**src/rtl/if_fetch_unit_pkg.sv**
```systemverilog
// Shared IF-stage constants and types: fetch FSM states and the IF/ID bundle
// that the ID stage also consumes.
package if_fetch_unit_pkg;

   localparam int          PC_W      = 32;
   localparam int          ROM_AW    = 6;
   localparam logic [31:0] RESET_PC  = 32'h0000_0000;
   localparam logic [31:0] NOP_INSTR = 32'h0000_0000;

   typedef enum logic {
      ST_RUN   = 1'b0,
      ST_FAULT = 1'b1
   } fetch_state_t;

   typedef struct packed {
      logic            valid;
      logic [PC_W-1:0] pc;
      logic [PC_W-1:0] pc_plus4;
      logic [31:0]     instr;
   } if_id_t;

   // True when the byte address falls inside the ROM's fetchable window.
   function automatic logic addr_in_range(input logic [PC_W-1:0] addr);
      return addr[PC_W-1:ROM_AW+2] == '0;
   endfunction

endpackage

```
**src/rtl/if_fetch_unit_if_id_reg.sv**
```systemverilog
// IF/ID pipeline register. Flush wins over hold; a flush only kills valid and
// the instruction word, the pc fields keep their last value.
module if_id_reg
   import if_fetch_unit_pkg::*;
(
   input  logic   clk,
   input  logic   reset,
   input  logic   hold,
   input  logic   flush,
   input  if_id_t d,
   output if_id_t q
);

   always_ff @(posedge clk) begin
      if (reset) begin
         q.valid    <= 1'b0;
         q.pc       <= '0;
         q.pc_plus4 <= '0;
         q.instr    <= NOP_INSTR;
      end else if (flush) begin
         q.valid <= 1'b0;
         q.instr <= NOP_INSTR;
      end else if (!hold) begin
         q <= d;
      end
   end

endmodule

```
**src/rtl/if_fetch_unit.sv**
```systemverilog
// IF-stage fetch control: owns the PC, addresses the instruction ROM and
// fills IF/ID, handling stall, redirect/flush and sticky fetch faults.
//
//   state    | meaning
//   ---------+------------------------------------------------
//   ST_RUN   | normal fetch, redirect and stall honoured
//   ST_FAULT | terminal after a bad fetch address; reset only
module if_fetch_unit
   import if_fetch_unit_pkg::*;
(
   input  logic              clk,
   input  logic              reset,
   input  logic              stall,
   input  logic              redirect_valid,
   input  logic [PC_W-1:0]   redirect_pc,
   output logic [ROM_AW-1:0] rom_addr,
   input  logic [31:0]       rom_data,
   output logic              if_id_valid,
   output logic [PC_W-1:0]   if_id_pc,
   output logic [PC_W-1:0]   if_id_pc_plus4,
   output logic [31:0]       if_id_instr,
   output logic              fetch_fault,
   output logic [PC_W-1:0]   fault_pc,
   output logic [31:0]       fetch_count
);

   fetch_state_t    state;
   logic [PC_W-1:0] pc;
   logic [PC_W-1:0] pc_plus4;
   logic            run;
   logic            redir_bad;
   logic            pc_oor;
   logic            fault_det;
   logic            redir_take;
   logic            advance;
   if_id_t          if_id_d;
   if_id_t          if_id_q;

   assign pc_plus4 = pc + PC_W'(4);
   assign rom_addr = pc[ROM_AW+1:2];

   // A redirect target is checked up front so the fault reports the target,
   // not the PC that happened to be in flight.
   assign run        = (state == ST_RUN);
   assign redir_bad  = redirect_valid &&
                       ((redirect_pc[1:0] != 2'b00) || !addr_in_range(redirect_pc));
   assign pc_oor     = !addr_in_range(pc);
   assign fault_det  = run && (redir_bad || pc_oor);
   assign redir_take = run && !fault_det && redirect_valid;
   assign advance    = run && !fault_det && !redirect_valid && !stall;

   assign if_id_d.valid    = 1'b1;
   assign if_id_d.pc       = pc;
   assign if_id_d.pc_plus4 = pc_plus4;
   assign if_id_d.instr    = rom_data;

   if_id_reg u_if_id_reg (
      .clk   (clk),
      .reset (reset),
      .hold  (!advance),
      .flush (fault_det || redir_take),
      .d     (if_id_d),
      .q     (if_id_q)
   );

   assign if_id_valid    = if_id_q.valid;
   assign if_id_pc       = if_id_q.pc;
   assign if_id_pc_plus4 = if_id_q.pc_plus4;
   assign if_id_instr    = if_id_q.instr;

   always_ff @(posedge clk) begin
      if (reset) begin
         state       <= ST_RUN;
         pc          <= RESET_PC;
         fetch_fault <= 1'b0;
         fault_pc    <= '0;
         fetch_count <= '0;
      end else if (fault_det) begin
         state       <= ST_FAULT;
         fetch_fault <= 1'b1;
         fault_pc    <= redir_bad ? redirect_pc : pc;
      end else if (redir_take) begin
         pc <= redirect_pc;
      end else if (advance) begin
         pc          <= pc_plus4;
         fetch_count <= fetch_count + 32'd1;
      end
   end

endmodule
```
**config.mk**
```make
export PLATFORM = asap7
export DESIGN_NAME = if_fetch_unit
export DESIGN_NICKNAME = d
export VERILOG_FILES = /design/src/rtl/if_fetch_unit_pkg.sv /design/src/rtl/if_fetch_unit_if_id_reg.sv /design/src/rtl/if_fetch_unit.sv
export SDC_FILE = /design/constraint.sdc
export NUM_CORES = 1
export LEC_CHECK = 0
export BUFFER_PORTS_ARGS = -buffer_cell BUFx4_ASAP7_75t_R
export CAP_MARGIN = 10
export CELL_PAD_IN_SITES_DETAIL_PLACEMENT = 0
export CELL_PAD_IN_SITES_GLOBAL_PLACEMENT = 2
export CORE_MARGIN = 1.2
export CORE_UTILIZATION = 30
export CORNER = BC
export CTS_CLUSTER_SIZE = 12
export DETAILED_ROUTE_END_ITERATION = 6
export PLACE_DENSITY_LB_ADDON = 0.3
export SETUP_SLACK_MARGIN = 30.0
export SYNTH_ARGS = -nofsm -noshare
export SYNTH_HDL_FRONTEND = slang
export SYNTH_SLANG_ARGS = --single-unit
```
**constraint.sdc**
```tcl
# times in ps, capacitances in fF
create_clock -name clk -period 210 [get_ports clk]
set_input_delay 10.5 -clock clk [delete_from_list [all_inputs] [get_ports clk]]
set_output_delay 10.5 -clock clk [all_outputs]
set_load 0.5 [all_outputs]
```
**asap7_excerpts/config.mk**
```make
# From asap7/config.mk (excerpt)
# A value set with ?= is a default, which the design's own settings replace.
export DONT_USE_CELLS          = *x1p*_ASAP7* *xp*_ASAP7*
export DONT_USE_CELLS          += SDF* ICG*
export IO_PLACER_H             ?= M4
export IO_PLACER_V             ?= M5
export PLACE_DENSITY ?= 0.60
export MIN_ROUTING_LAYER       ?= M2
export MIN_CLK_ROUTING_LAYER   ?= M4
export MAX_ROUTING_LAYER       ?= M7
```
**asap7_excerpts/tech.lef**
```lef
# From asap7/lef/asap7_tech_1x_201209.lef (excerpt)
LAYER M1
  TYPE ROUTING ;
  DIRECTION VERTICAL ;
  PITCH 0.036 ;
  WIDTH 0.018 ;
END M1
LAYER M2
  TYPE ROUTING ;
  DIRECTION HORIZONTAL ;
  WIDTH 0.018 ;
  PITCH 0.045 0.036 ;
END M2
LAYER M3
  TYPE ROUTING ;
  DIRECTION VERTICAL ;
  PITCH 0.036 ;
  WIDTH 0.018 ;
END M3
LAYER M4
  TYPE ROUTING ;
  DIRECTION HORIZONTAL ;
  PITCH 0.048 ;
  WIDTH 0.024 ;
END M4
LAYER M5
  TYPE ROUTING ;
  DIRECTION VERTICAL ;
  PITCH 0.048 ;
  WIDTH 0.024 ;
END M5
LAYER M6
  TYPE ROUTING ;
  DIRECTION HORIZONTAL ;
  PITCH 0.064 ;
  WIDTH 0.032 ;
END M6
LAYER M7
  TYPE ROUTING ;
  DIRECTION VERTICAL ;
  PITCH 0.064 ;
  WIDTH 0.032 ;
  TYPE ROUTING ;
  DIRECTION VERTICAL ;
END M7
# From asap7/lef/asap7sc7p5t_28_R_1x_220121a.lef (excerpt)
SITE asap7sc7p5t
  CLASS CORE ;
  SIZE 0.054 BY 0.270 ;
END asap7sc7p5t
```
**asap7_excerpts/setRC.tcl**
```tcl
# From asap7/setRC.tcl (excerpt)
# Resistance in kohm and capacitance in fF, per um of wire. Final timing uses extracted values instead.
set_layer_rc -layer M2 -resistance 4.62311E-02 -capacitance 1.84542E-01
set_layer_rc -layer M3 -resistance 3.63251E-02 -capacitance 1.53955E-01
set_layer_rc -layer M4 -resistance 2.03083E-02 -capacitance 1.89434E-01
set_layer_rc -layer M5 -resistance 1.93005E-02 -capacitance 1.71593E-01
set_layer_rc -layer M6 -resistance 1.18619E-02 -capacitance 1.76146E-01
set_layer_rc -layer M7 -resistance 1.25311E-02 -capacitance 1.47030E-01
set_wire_rc -signal -resistance 3.23151E-02 -capacitance 1.73323E-01
set_wire_rc -clock -resistance 5.13971E-02 -capacitance 1.44549E-01
```
**asap7_excerpts/cells.lib**
```liberty
/* An excerpt, not the whole library; the values are those that the flow read. It holds, for a
   selection of cell families, the type with the most total area after synthesis (run 1). Some cells
   of the worst setup path after layout (run 1) are included. Delay tables are given for some arcs
   of that path. Further tables are examples, with their first few index points only. Units and
   nominal conditions, the same in each file, are given once. Everything else is left out. */
/* asap7/lib/NLDM/asap7sc7p5t_INVBUF_RVT_FF_nldm_220122.lib.gz */
library (asap7sc7p5t_INVBUF_RVT_FF_nldm_211120) {
  delay_model : table_lookup;
  capacitive_load_unit (1,ff);
  leakage_power_unit : "1pW";
  time_unit : "1ps";
  voltage_unit : "1V";
  nom_temperature : 0;
  nom_voltage : 0.77;
  operating_conditions (PVT_0P77V_0C) {
    process : 1;
    temperature : 0;
    voltage : 0.77;
  }
  cell (INVx1_ASAP7_75t_R) {
    area : 0.04374;
    leakage_power () {
      value : 32.6162;
    }
    pin (Y) {
      direction : output;
      function : "!A";
    }
    pin (A) {
      direction : input;
      capacitance : 0.683716;
      rise_capacitance : 0.683678;
      fall_capacitance : 0.683716;
    }
  }
}
/* asap7/lib/NLDM/asap7sc7p5t_SIMPLE_RVT_FF_nldm_211120.lib.gz */
library (asap7sc7p5t_SIMPLE_RVT_FF_nldm_250407) {
  lu_table_template (delay_template_7x7) {
    variable_1 : input_net_transition;
    variable_2 : total_output_net_capacitance;
  }
  cell (AND3x1_ASAP7_75t_R) {
    area : 0.08748;
    cell_leakage_power : 64.4823;
    leakage_power () {
      value : 64.4823;
    }
    pin (Y) {
      direction : output;
      function : "(A * B * C)";
    }
    pin (A) {
      direction : input;
      capacitance : 0.653322;
      rise_capacitance : 0.652422;
      fall_capacitance : 0.653322;
    }
    pin (B) {
      direction : input;
      capacitance : 0.612447;
      rise_capacitance : 0.612447;
      fall_capacitance : 0.601276;
    }
    pin (C) {
      direction : input;
      capacitance : 0.645417;
      rise_capacitance : 0.645417;
      fall_capacitance : 0.633478;
    }
  }
  cell (OR5x1_ASAP7_75t_R) {
    area : 0.11664;
    pin (Y) {
      direction : output;
      function : "(A) + (B) + (C) + (D) + (E)";
      timing () {
        related_pin : "B";
        timing_sense : positive_unate;
        timing_type : combinational;
        cell_fall (delay_template_7x7) {
          index_1 ("5, 10, 20, 40, 80, 160, 320");
          index_2 ("0.72, 1.44, 2.88, 5.76, 11.52, 23.04, 46.08");
          values ( \
            "27.619, 30.7983, 35.9428, 44.4365, 59.1657, 86.4458, 139.865", \
            "28.5754, 31.7457, 36.8997, 45.3924, 60.125, 87.4072, 140.828", \
            "30.6456, 33.8186, 38.9584, 47.469, 62.2066, 89.4968, 142.914", \
            "34.6986, 37.9151, 43.0967, 51.6327, 66.4131, 93.7311, 147.138", \
            "40.9411, 44.2135, 49.5397, 58.2588, 73.3213, 100.796, 154.209", \
            "51.028, 54.4637, 59.9284, 68.7626, 83.8118, 111.597, 165.28", \
            "67.393, 71.1619, 77.0051, 86.16, 101.471, 129.184, 182.915" \
          );
        }
      }
    }
    pin (A) {
      direction : input;
      capacitance : 0.56734;
      rise_capacitance : 0.56734;
      fall_capacitance : 0.565436;
    }
    pin (B) {
      direction : input;
      capacitance : 0.522478;
      rise_capacitance : 0.511084;
      fall_capacitance : 0.522478;
    }
    pin (C) {
      direction : input;
      capacitance : 0.520474;
      rise_capacitance : 0.508527;
      fall_capacitance : 0.520474;
    }
    pin (D) {
      direction : input;
      capacitance : 0.52088;
      rise_capacitance : 0.508005;
      fall_capacitance : 0.52088;
    }
    pin (E) {
      direction : input;
      capacitance : 0.561649;
      rise_capacitance : 0.547954;
      fall_capacitance : 0.561649;
    }
  }
}
/* asap7/lib/NLDM/asap7sc7p5t_SEQ_RVT_FF_nldm_220123.lib */
library (asap7sc7p5t_SEQ_RVT_FF_nldm_220123) {
  lu_table_template (delay_template_7x7) {
    variable_1 : input_net_transition;
    variable_2 : total_output_net_capacitance;
  }
  power_lut_template (passive_power_template_7x1) {
    variable_1 : input_transition_time;
  }
  cell (DFFHQNx1_ASAP7_75t_R) {
    area : 0.2916;
    leakage_power () {
      value : 150.698;
    }
    pin (QN) {
      direction : output;
      function : "IQN";
      timing () {
        related_pin : "CLK";
        timing_sense : non_unate;
        timing_type : rising_edge;
        cell_fall (delay_template_7x7) {
          index_1 ("5, 10, 20, 40, 80, 160, 320");
          index_2 ("0.72, 1.44, 2.88, 5.76, 11.52, 23.04, 46.08");
          values ( \
            "32.221, 35.789, 41.5655, 50.4255, 65.2031, 92.4605, 145.878", \
            "33.746, 37.3171, 43.095, 51.954, 66.7169, 93.9906, 147.409", \
            "36.461, 40.0331, 45.8049, 54.6668, 69.46, 96.7046, 150.123", \
            "40.3932, 43.9543, 49.7248, 58.5865, 73.3693, 100.627, 154.045", \
            "45.564, 49.1282, 54.8955, 63.7651, 78.5317, 105.809, 159.231", \
            "52.3004, 55.8437, 61.6145, 70.4879, 85.2735, 112.537, 165.966", \
            "60.604, 64.1543, 69.9242, 78.7897, 93.5819, 120.861, 174.31" \
          );
        }
      }
    }
    pin (CLK) {
      direction : input;
      capacitance : 0.52201;
      rise_capacitance : 0.517449;
      fall_capacitance : 0.52201;
      internal_power () {
        when : "(!D * !QN)";
        fall_power (passive_power_template_7x1) {
          index_1 ("5, 10, 20");
          values ( \
            "0.729938, 0.724046, 0.718802" \
          );
        }
      }
    }
    pin (D) {
      direction : input;
      capacitance : 0.62135;
      rise_capacitance : 0.62135;
      fall_capacitance : 0.619256;
    }
    ff (IQN,IQNN) {
      clocked_on : "CLK";
      next_state : "!D";
    }
  }
}
```
---- Yosys cells after proc, flatten, opt, wreduce, memory -nomap -nowiden ----
Index checks and enable logic that the tools add are counted.
storage, ports and cells
  output and inout port bits .............. 168
  memories kept ........................... 0
  logic and storage cells ................. 39
  bits in read-only memories .............. 0
  register bits ........................... 194
  latch bits .............................. 0
  input bits .............................. 68
  RAM bits ................................ 0
cells by class
  bitwise logic cells ..................... 4
  shift operators ......................... 0
  mux-type cells .......................... 3
  multipliers ............................. 0
  magnitude comparators ................... 0
  div/mod/pow operators ................... 0
  reductions and logical operators ........ 22
  eq/ne operators ......................... 0
  add/sub/neg operators ................... 2
operators by type and width
  cell                   count
  $mux 32                3
  $logic_not 24->1       2
  $add 32x1->32 const B  1
  $add 32x3->32 const B  1
  $logic_and 1x1->1      6
  $logic_not 1->1        5
  $not 1->1              4
  $reduce_and 2->1       2
  $reduce_bool 2->1      2
  $logic_or 1x1->1       3
  $reduce_and 3->1       1
  $reduce_or 2->1        1

---- Longest topological paths before layout ----
Gate-level depths: netlist (run 1).
  word-level depth ........................ 12
  depth in mapped cells ................... 8
  depth with buffers taken out ............ 6

---- Modules after synthesis ----
From an unflattened synthesis (run 1), not the netlist that was laid out.
second synthesis, totals
  cells, all modules ...................... 1,120
  area total of the unflattened synthesis .. 140.551 µm²
modules (own cells, without submodules)
  module         instances  area each (µm²)  seq. area each (µm²)  cells each
  if_fetch_unit  1          84.666           27.702                691
  if_id_reg      1          55.885           28.285                429

---- Worst setup path after synthesis (run 1) ----
Ideal clock, no wire load.
  kind .................................... reg2reg
  start point ............................. register fetch_count[15]
  end point ............................... register fetch_count[30]
  arrival time ............................ 227.5 ps
  required time ........................... 194.8 ps
  period minus slack after synthesis ...... 242.7 ps
  setup slack ............................. -32.7 ps
  stages on the path, launching flop included .. 7
  library setup time ...................... 15.2 ps
  buffers on the path ..................... 0
  cells stage by stage .................... DFFHQNx1 > OR4x1 > OR4x1 > OR5x1 > OR5x1 > OAI21x1 > AND3x2
between the ends
  word-level cells in the longest chain between the ends .. 1
RTL lines
  element                   line                 text
  start: declaration        if_fetch_unit.sv:24  output logic [31:0] fetch_count
  start signal: assignment  if_fetch_unit.sv:86  fetch_count <= fetch_count + 32'd1;
  $add 32x1->32             if_fetch_unit.sv:86
Every way passes these cells.
A chain may end at the register's enable or synchronous reset.

---- Worst setup path in the final report (run 1) ----
  start point ............................. register fetch_count[11]
  end point ............................... register fetch_count[27]
The elaborated chain is that of the path after synthesis.

---- Use of the excerpt's cells after synthesis (run 1) ----
cells by type
  cell              count  total area (µm²)
  DFFHQNx1          188    54.821
  INVx1             196    8.573
  AND3x1            96     8.398
  OR5x1             6      0.700
  other types (23)  406    42.195
  total             892    114.686

---- Slew, load and delay along the final worst setup path (run 1) ----
With extracted wires. A load is pins plus wire; the timer also models wire resistance, so a delay can differ from the table's value at that load.
launch
  kind .................................... reg2reg
  clock arrival at the launching flip-flop .. 63.7 ps
arcs
  cell      pins       transitions   input wire delay (ps)  input slew (ps)  fanout  load capacitance (fF)  cell delay (ps)  arrival at the output (ps)
  DFFHQNx1  CLK to QN  rise to fall  0.0                    13.2             2       1.46                   38.2             101.9
  OR4x1     D to Y     fall to fall  0.1                    17.4             2       1.47                   30.3             132.3
  OR3x1     C to Y     fall to fall  0.1                    13.9             4       2.88                   28.0             160.4
  OR5x1     B to Y     fall to fall  0.3                    19.5             3       2.50                   37.3             198.0
  BUFx3     A to Y     fall to fall  0.4                    21.4             3       2.29                   18.1             216.4
  OR4x1     B to Y     fall to fall  0.2                    7.8              2       1.70                   27.9             244.6
  XNOR2x2   B to Y     fall to rise  0.2                    15.3             1       0.69                   22.0             266.7
  AND2x2    B to Y     rise to rise  0.1                    6.7              1       0.66                   13.7             280.4
at the end point
  arrival time ............................ 280.5 ps
  required time ........................... 265.8 ps
  setup slack ............................. -14.7 ps

==> results of run 1 <==
==> area by class of cell <==
cell class              instances  area, µm²
tie cells                       4      0.175
fillers                      1965        196
flip-flops and latches        188       54.9
repair buffers                574       55.6
clock inverters                10       1.05
well taps                     142       4.14
multi-input cells             441       48.0
inverters                     196       8.60
clock buffers                  22       5.03
==> where the power goes <==
group	switching (mW)	internal, mW	leakage [nW]
registers	0.0270	1.40	30.9
clock network	0.541	0.711	5.50
logic	0.180	0.279	92.9
==> worst max-delay path by stage <==
stage                                       startpoint  slack (ps)  cells after the start                              to
after global routing      fetch_count[11]$_SDFFE_PP0P_         -22                      7    fetch_count[27]$_SDFFE_PP0P_
after global placement    fetch_count[11]$_SDFFE_PP0P_         -22                      6    fetch_count[30]$_SDFFE_PP0P_
final                     fetch_count[11]$_SDFFE_PP0P_         -15                      7    fetch_count[27]$_SDFFE_PP0P_
after floorplan            fetch_count[5]$_SDFFE_PP0P_         -29                      6    fetch_count[30]$_SDFFE_PP0P_
after CTS                 fetch_count[15]$_SDFFE_PP0P_         -15                      7    fetch_count[27]$_SDFFE_PP0P_
after detailed placement           pc[15]$_SDFFE_PP0P_         -24                      7  u_if_id_reg.q[40]$_SDFFE_PP0P_
==> through the flow <==
step / std cells / cell area, µm²
final: 1577 / 177
after global routing: 1577 / 177
after CTS: 1563 / 176
after detailed placement: 1301 / 148
after global placement: 1301 / 148
after floorplan: 895 / 118
==> routing by layer <==
layer / GRT usage (%) / vias to the layer above / wire, µm
M4: 2.66 / 130 / 223
M1: - / 3949 / -
M6: 0 / 0 / 0
M5: 2.36 / 0 / 110
M3: 16.0 / 435 / 1500
M7: 0 / - / 0
M2: 17.9 / 5122 / 1330
==> critical path: stages, from the launching register on <==
cell and delay (ps):
DFFHQNx1 38, OR4x1 30, OR3x1 28, OR5x1 37
BUFx3 18, OR4x1 28, XNOR2x2 22, AND2x2 14
==> synth_stat cells (all sizes together) <==
| library cell | number |
|---|---|
| OR3 | 20 |
| XNOR2 | 17 |
| AO32 | 6 |
| DFFHQN | 188 |
| OR2 | 9 |
| NAND2 | 52 |
| AO21 | 34 |
| AND5 | 2 |
| BUF | 67 |
| AND4 | 7 |
| AOI21 | 5 |
| OR4 | 24 |
| OR5 | 6 |
| TIELO | 1 |
| AO221 | 2 |
| OAI21 | 13 |
| AND2 | 28 |
| OA211 | 42 |
| AOI221 | 30 |
| OA21 | 12 |
| NOR2 | 31 |
| AND3 | 97 |
| INV | 196 |
| AOI22 | 1 |
| NOR3 | 2 |
==> state kept, by name, summed over array words and instances (netlist names) <==
signal and flops:
u_if_id_reg.q 93, fault_pc 32, fetch_count 32, pc 30, state 1
==> cell families after synthesis <==
family,after synthesis,share of synthesized area [%]
AOI/OAI and AO/OA,145,16.1
xor gates and xnor gates,17,2.39
buffers and inverters,263,11.7
DFF,188,47.8
other,1,0.0381
and+or+nand+nor,278,21.9
==> what timing repair did <==
item | in CTS | in global routing
resized for setup | 92 | 9
setup buffers | 36 | 8
endpoints found under the setup margin | 165 | 166
endpoints found under the hold margin | 93 | 6
hold buffers | 177 | 6
cloned | 17 | 0
pin swaps | 64 | 27
==> qor.csv, run 1 <==
stage;metric;value;unit
hold_path;Hold Crit Start;redirect_pc[24];
timing;Final Cycle Share;107;%
hold_path;Worst Hold Endpoint;fault_pc[24]$_SDFFE_PP0P_;
status;failing checks;negative setup slack;
route;antenna-violating nets left;0;
clock_tree;Clock Tree Root;BUFx4;
synth;#FFs+latches synth;188;
critical_path;capturing point of the worst reg2reg path;fetch_count[27]$_SDFFE_PP0P_;
timing;WHS;3.18;ps
power_and_ir_drop;total power;3.14;mW
critical_path;r2r worst-path depth;7;
floorplan;Starting Density;30.7;%
grt;first-pass GRT wire length;4890;µm
route;Routed Wire Length;3160;µm
synth;top-area cell type share of the netlist area;47.8;%
route;via count;9636;
layout;nets;1490;
grt;All-Layer GR Usage;7.99;%
layout;share of cells above drive strength 1;51.1;%
clock_tree;Clock transition at path regs;15;ps
critical_path;R2R Setup Slk;-15;ps
layout;most frequent cells in the layout;BUFx4 (234), INVx1 (194), DFFHQNx1 (186);
hold_path;path type of the worst min-delay path;input pin to flip-flop;
status;run status;finished with violations;
floorplan;I/O pin count;236;
layout;antenna cells;0;
synth;cell taking the most area after synthesis;DFFHQNx1;
critical_path;crit-path max FO;4;
floorplan;Die H;22.0;µm
floorplan;Die X;22.0;µm
power_and_ir_drop;Pleak;129;nW
synth;unique cell type count in the Yosys netlist;27;
layout;Core Util, Final;47.5;%
grt;largest net degree at the start of global routing;66;
route;wire per inst;2.00;µm
timing;Slew HR;58.3;%
placement;GPL Wtd Cong;0.529;
timing;Worst Max-Slew Pin Slew;133;ps
hold_path;worst hold stages;6;
floorplan;Core Area;374;µm²
layout;leading cell type in the layout, fill and taps excluded;BUFx4;
floorplan;row cnt;71;
power_and_ir_drop;Pwr Density;17700;nW/µm²
synth;Area contributors post-synth;DFFHQNx1 (48%), INVx1 (7.5%), AND3x1 (7.3%);
critical_path;RR Startpoint;fetch_count[11]$_SDFFE_PP0P_;
timing;unrepaired setup endpoints after global routing;yes;
placement;pre-CTS setup slack;-24.3;ps
synth;Synth Warn #;1;
clock_tree;total CTS buffers;17;
timing;Clock Skew;4.13;ps
synth;Synth Instances;892;
timing;PnR worst setup slack;-14.7;ps
clock_tree;CTS tree;done;
timing;setup TNS;-493;ps
critical_path;critical path class;flip-flop to flip-flop;
timing;final setup vio count;74;
grt;GRT Residual Overflow;0;
grt;vias in the first global route;9323;
placement;post-DP HPWL;2130;µm
flow_run;Max-Cap Viols;0;
placement;IO Port Bufs;231;
route;vias per cell;6.11;
critical_path;Crit path required time;266;ps
floorplan;die area;482;µm²
timing;Hold Vio Cnt, Final;0;
clock_tree;Max clock buf depth;2;
synth;syn_area_per_cell;0.129;µm²
power_and_ir_drop;Worst VDD drop;0.00833;V
critical_path;nature of the critical path startpoint;flip-flop;
critical_path;Worst EP arrival;280;ps
timing;Slew Viols, Final;0;
clock_tree;worst skew pair latency;64;ps
layout;Layout area overhead;54.7;%
timing;Fmax;4450;MHz
synth;Mapped Area;115;µm²
timing;post-layout min period;225;ps
critical_path;nature of the critical path endpoint;flip-flop;
route;Residual DRC;0;
clock_tree;Clock Sinks;188;
clock_tree;H-tree depth;4;
synth;post-synthesis sequential area ratio;47.8;%
route;initial DRC count;119;
route;1st-pass router iterations;3;
(Power assumes the default switching activity.)
==> run 2: changes to the inputs <==
Settings changed: ABC_AREA set to 1, CORE_UTILIZATION 30 to 31.
==> qor.csv, run 2 <==
stage;metric;value;unit
status;run status;finished with violations;
status;failing checks;negative setup slack;
layout;FF/Latch Area;54.8;µm²
power_and_ir_drop;Seq pwr share;43.9;%
synth;commonest cells in the netlist;DFFHQNx1 (188), INVx1 (182), NAND2x1 (141);
timing;Clock Skew;7.27;ps
layout;share of cells above drive strength 1;46.1;%
route;via count;10492;
clock_tree;Clock Sinks;188;
floorplan;row cnt;76;
flow_run;Max-Cap Viols;0;
critical_path;crit-path max FO;10;
route;1st-pass router iterations;3;
synth;post-synthesis simple-gate area fraction;25.2;%
layout;Layout area overhead;46.2;%
power_and_ir_drop;P_int;2.39;mW
power_and_ir_drop;NetSw;0.808;mW
grt;largest net degree at the start of global routing;58;
layout;Largest Register;u_if_id_reg.q;
timing;Hold Vio Cnt, Final;0;
clock_tree;total CTS buffers;17;
floorplan;Core Area;426;µm²
power_and_ir_drop;total power;3.20;mW
synth;compound-cell area share of the yosys netlist;20.6;%
placement;GPL Wtd Cong;0.538;
synth;cell taking the most area after synthesis;DFFHQNx1;
layout;nets;1679;
layout;Multi-input gate area;68.1;µm²
grt;All-Layer GR Usage;7.79;%
floorplan;die area;538;µm²
clock_tree;Clock transition at path regs;13;ps
timing;Slew HR;50.9;%
timing;PnR worst setup slack;-14.1;ps
timing;setup TNS;-991;ps
synth;syn_area_per_cell;0.125;µm²
synth;post-synthesis sequential area ratio;40.9;%
critical_path;nature of the critical path endpoint;flip-flop;
synth;ys flop type;DFFHQNx1;
synth;combinational family with the most area after synthesis;simple AND/OR/NAND/NOR gates;
timing;final setup vio count;114;
route;Residual DRC;0;
placement;IO Port Bufs;231;
layout;leading cell type in the layout, fill and taps excluded;BUFx2;
timing;Final Cycle Share;107;%
layout;post-route cell area;196;µm²
floorplan;Die X;23.2;µm
timing;Worst Max-Slew Pin Slew;157;ps
clock_tree;H-tree depth;4;
synth;post-synthesis xor/xnor area fraction;2.99;%
route;initial DRC count;173;
synth;unique cell type count in the Yosys netlist;28;
synth;Synth Warn #;1;
route;vias per cell;5.91;
floorplan;Starting Density;31.5;%
power_and_ir_drop;Clk pwr share;40.1;%
layout;most frequent cells in the layout;BUFx2 (242), BUFx4 (232), DFFHQNx1 (187);
route;Routed Wire Length;3420;µm
critical_path;nature of the critical path startpoint;flip-flop;
clock_tree;Max clock buf depth;2;
critical_path;critical path class;flip-flop to flip-flop;
timing;Fmax;4460;MHz
placement;post-DP HPWL;2480;µm
clock_tree;CTS tree;done;
layout;largest registers;u_if_id_reg.q x93, fault_pc x32, fetch_count x32;
synth;most frequent cell after synthesis;DFFHQNx1;
layout;Core Util, Final;46.0;%
power_and_ir_drop;Pwr Density;16300;nW/µm²
layout;antenna cells;0;
clock_tree;Clock Tree Root;BUFx4;
critical_path;Crit path required time;265;ps
synth;post-synthesis adder-cell area fraction;0;%
power_and_ir_drop;Comb pwr share;16.0;%
synth;Synth Instances;1068;
layout;max reg flops;93;
grt;first-pass GRT wire length;5310;µm
placement;dpl cells;1477;
placement;placed inst area;167;µm²
synth;Mapped Area;134;µm²
clock_tree;worst skew pair latency;68;ps
layout;final-layout fill cell count;2190;
timing;unrepaired setup endpoints after global routing;yes;
timing;post-layout min period;224;ps
hold_path;path type of the worst min-delay path;input pin to flip-flop;
layout;fin cells;1775;
critical_path;Worst EP arrival;279;ps
power_and_ir_drop;switching portion of total power;25.2;%
synth;top-area cell type share of the netlist area;40.9;%
power_and_ir_drop;Pleak;133;nW
floorplan;I/O pin count;236;
grt;vias in the first global route;10077;
route;antenna-violating nets left;0;
power_and_ir_drop;Worst VDD drop;0.00844;V
route;wire per inst;1.93;µm
synth;FFs w/ async S/R, synth;0;%
critical_path;R2R Setup Slk;-14;ps
synth;#FFs+latches synth;188;
grt;GRT Residual Overflow;0;
synth;Area contributors post-synth;DFFHQNx1 (41%), NAND2x1 (9.2%), AOI21x1 (8.2%);
floorplan;Die H;23.2;µm
timing;Slew Viols, Final;0;
-- run 2: cell count changes after synthesis, sizes merged, moves of 21 or more --
| cell | delta |
|---|---|
| NAND2 | +94 |
| OA21 | +21 |
| OA211 | -42 |
| OAI21 | +52 |
| AND3 | -34 |
| XOR2 | +24 |
| NOR2 | +75 |
| AOI21 | +89 |
| AOI221 | -30 |
| OR4 | -23 |
-- run 2: logic make-up after synthesis --
| family | after synthesis |
|---|---|
| buf+inv | 252 |
| simple gates | 358 |
| flops | 188 |
| compound gates | 244 |
| other cells | 1 |
| xor+xnor | 25 |
-- run 2: path summary, 6_finish.rpt --
check | to | from | depth (start not counted)
max | u_if_id_reg.q[94]$_SDFFE_PP0P_ | pc[20]$_SDFFE_PP0P_ | 11
min | fault_pc[29]$_SDFFE_PP0P_ | redirect_pc[29] | 6
min reg2reg | u_if_id_reg.q[96]$_SDFFE_PP0P_ | u_if_id_reg.q[96]$_SDFFE_PP0P_ | 1
max reg2reg | u_if_id_reg.q[94]$_SDFFE_PP0P_ | pc[20]$_SDFFE_PP0P_ | 11
-- run 2: metrics by stage --
step / setup slack [ps] / hold WS (ps)
after CTS: -11.0 / -35.2
after global placement: -16.8 / 32.6
after global routing: -27.7 / 1.05
after detailed placement: -17.0 / 32.8
final: -14.1 / 6.01
after floorplan: -20.8 / 13.2
-- run 2: final cells by class --
type                    count  area share (%)
clock buffers              23            2.64
clock inverters             8           0.499
inverters                 183            4.15
multi-input cells         627            34.8
flip-flops and latches    188            28.0
well taps                 152            2.26
tie cells                   4          0.0893
repair buffers            590            27.6
-- run 2: layer usage --
layer  wire length, µm  track usage, %  up-vias
M6                   0               0        0
M4                 232            3.11      144
M3                1640            15.3      410
M5                 106            1.70        0
M7                   0               0        -
M1                   -               -     4392
M2                1450            17.9     5546
-- run 2: power groups by stage --
stage / logic [mW] / clock network (mW) / registers [mW]
final: 0.511 / 1.28 / 1.41
after global routing: 0.537 / 1.34 / 1.41
after CTS: 0.493 / 1.30 / 1.41
after detailed placement: 0.391 / 0 / 1.45
after global placement: 0.392 / 0 / 1.45
after floorplan: 0.254 / 0 / 1.45
-- run 2: critical path, stage by stage, from the launching register on --
cell and delay, ps:
DFFHQNx1 40, NAND2x1 17, NOR2x1 10, NAND2x1 14, NOR2x1 11, AND2x4 16
NAND2x2 12, NOR2x2 15, NAND2x2 20, BUFx6f 18, BUFx6f 16, AND3x1 19
-- run 2: repair_timing --
action,in CTS,in global routing
resized for setup,21,41
endpoints found under the hold margin,107,27
endpoints found under the setup margin,164,168
hold buffers,228,14
gates cloned,3,3
pin swaps,68,35
setup buffers,9,10
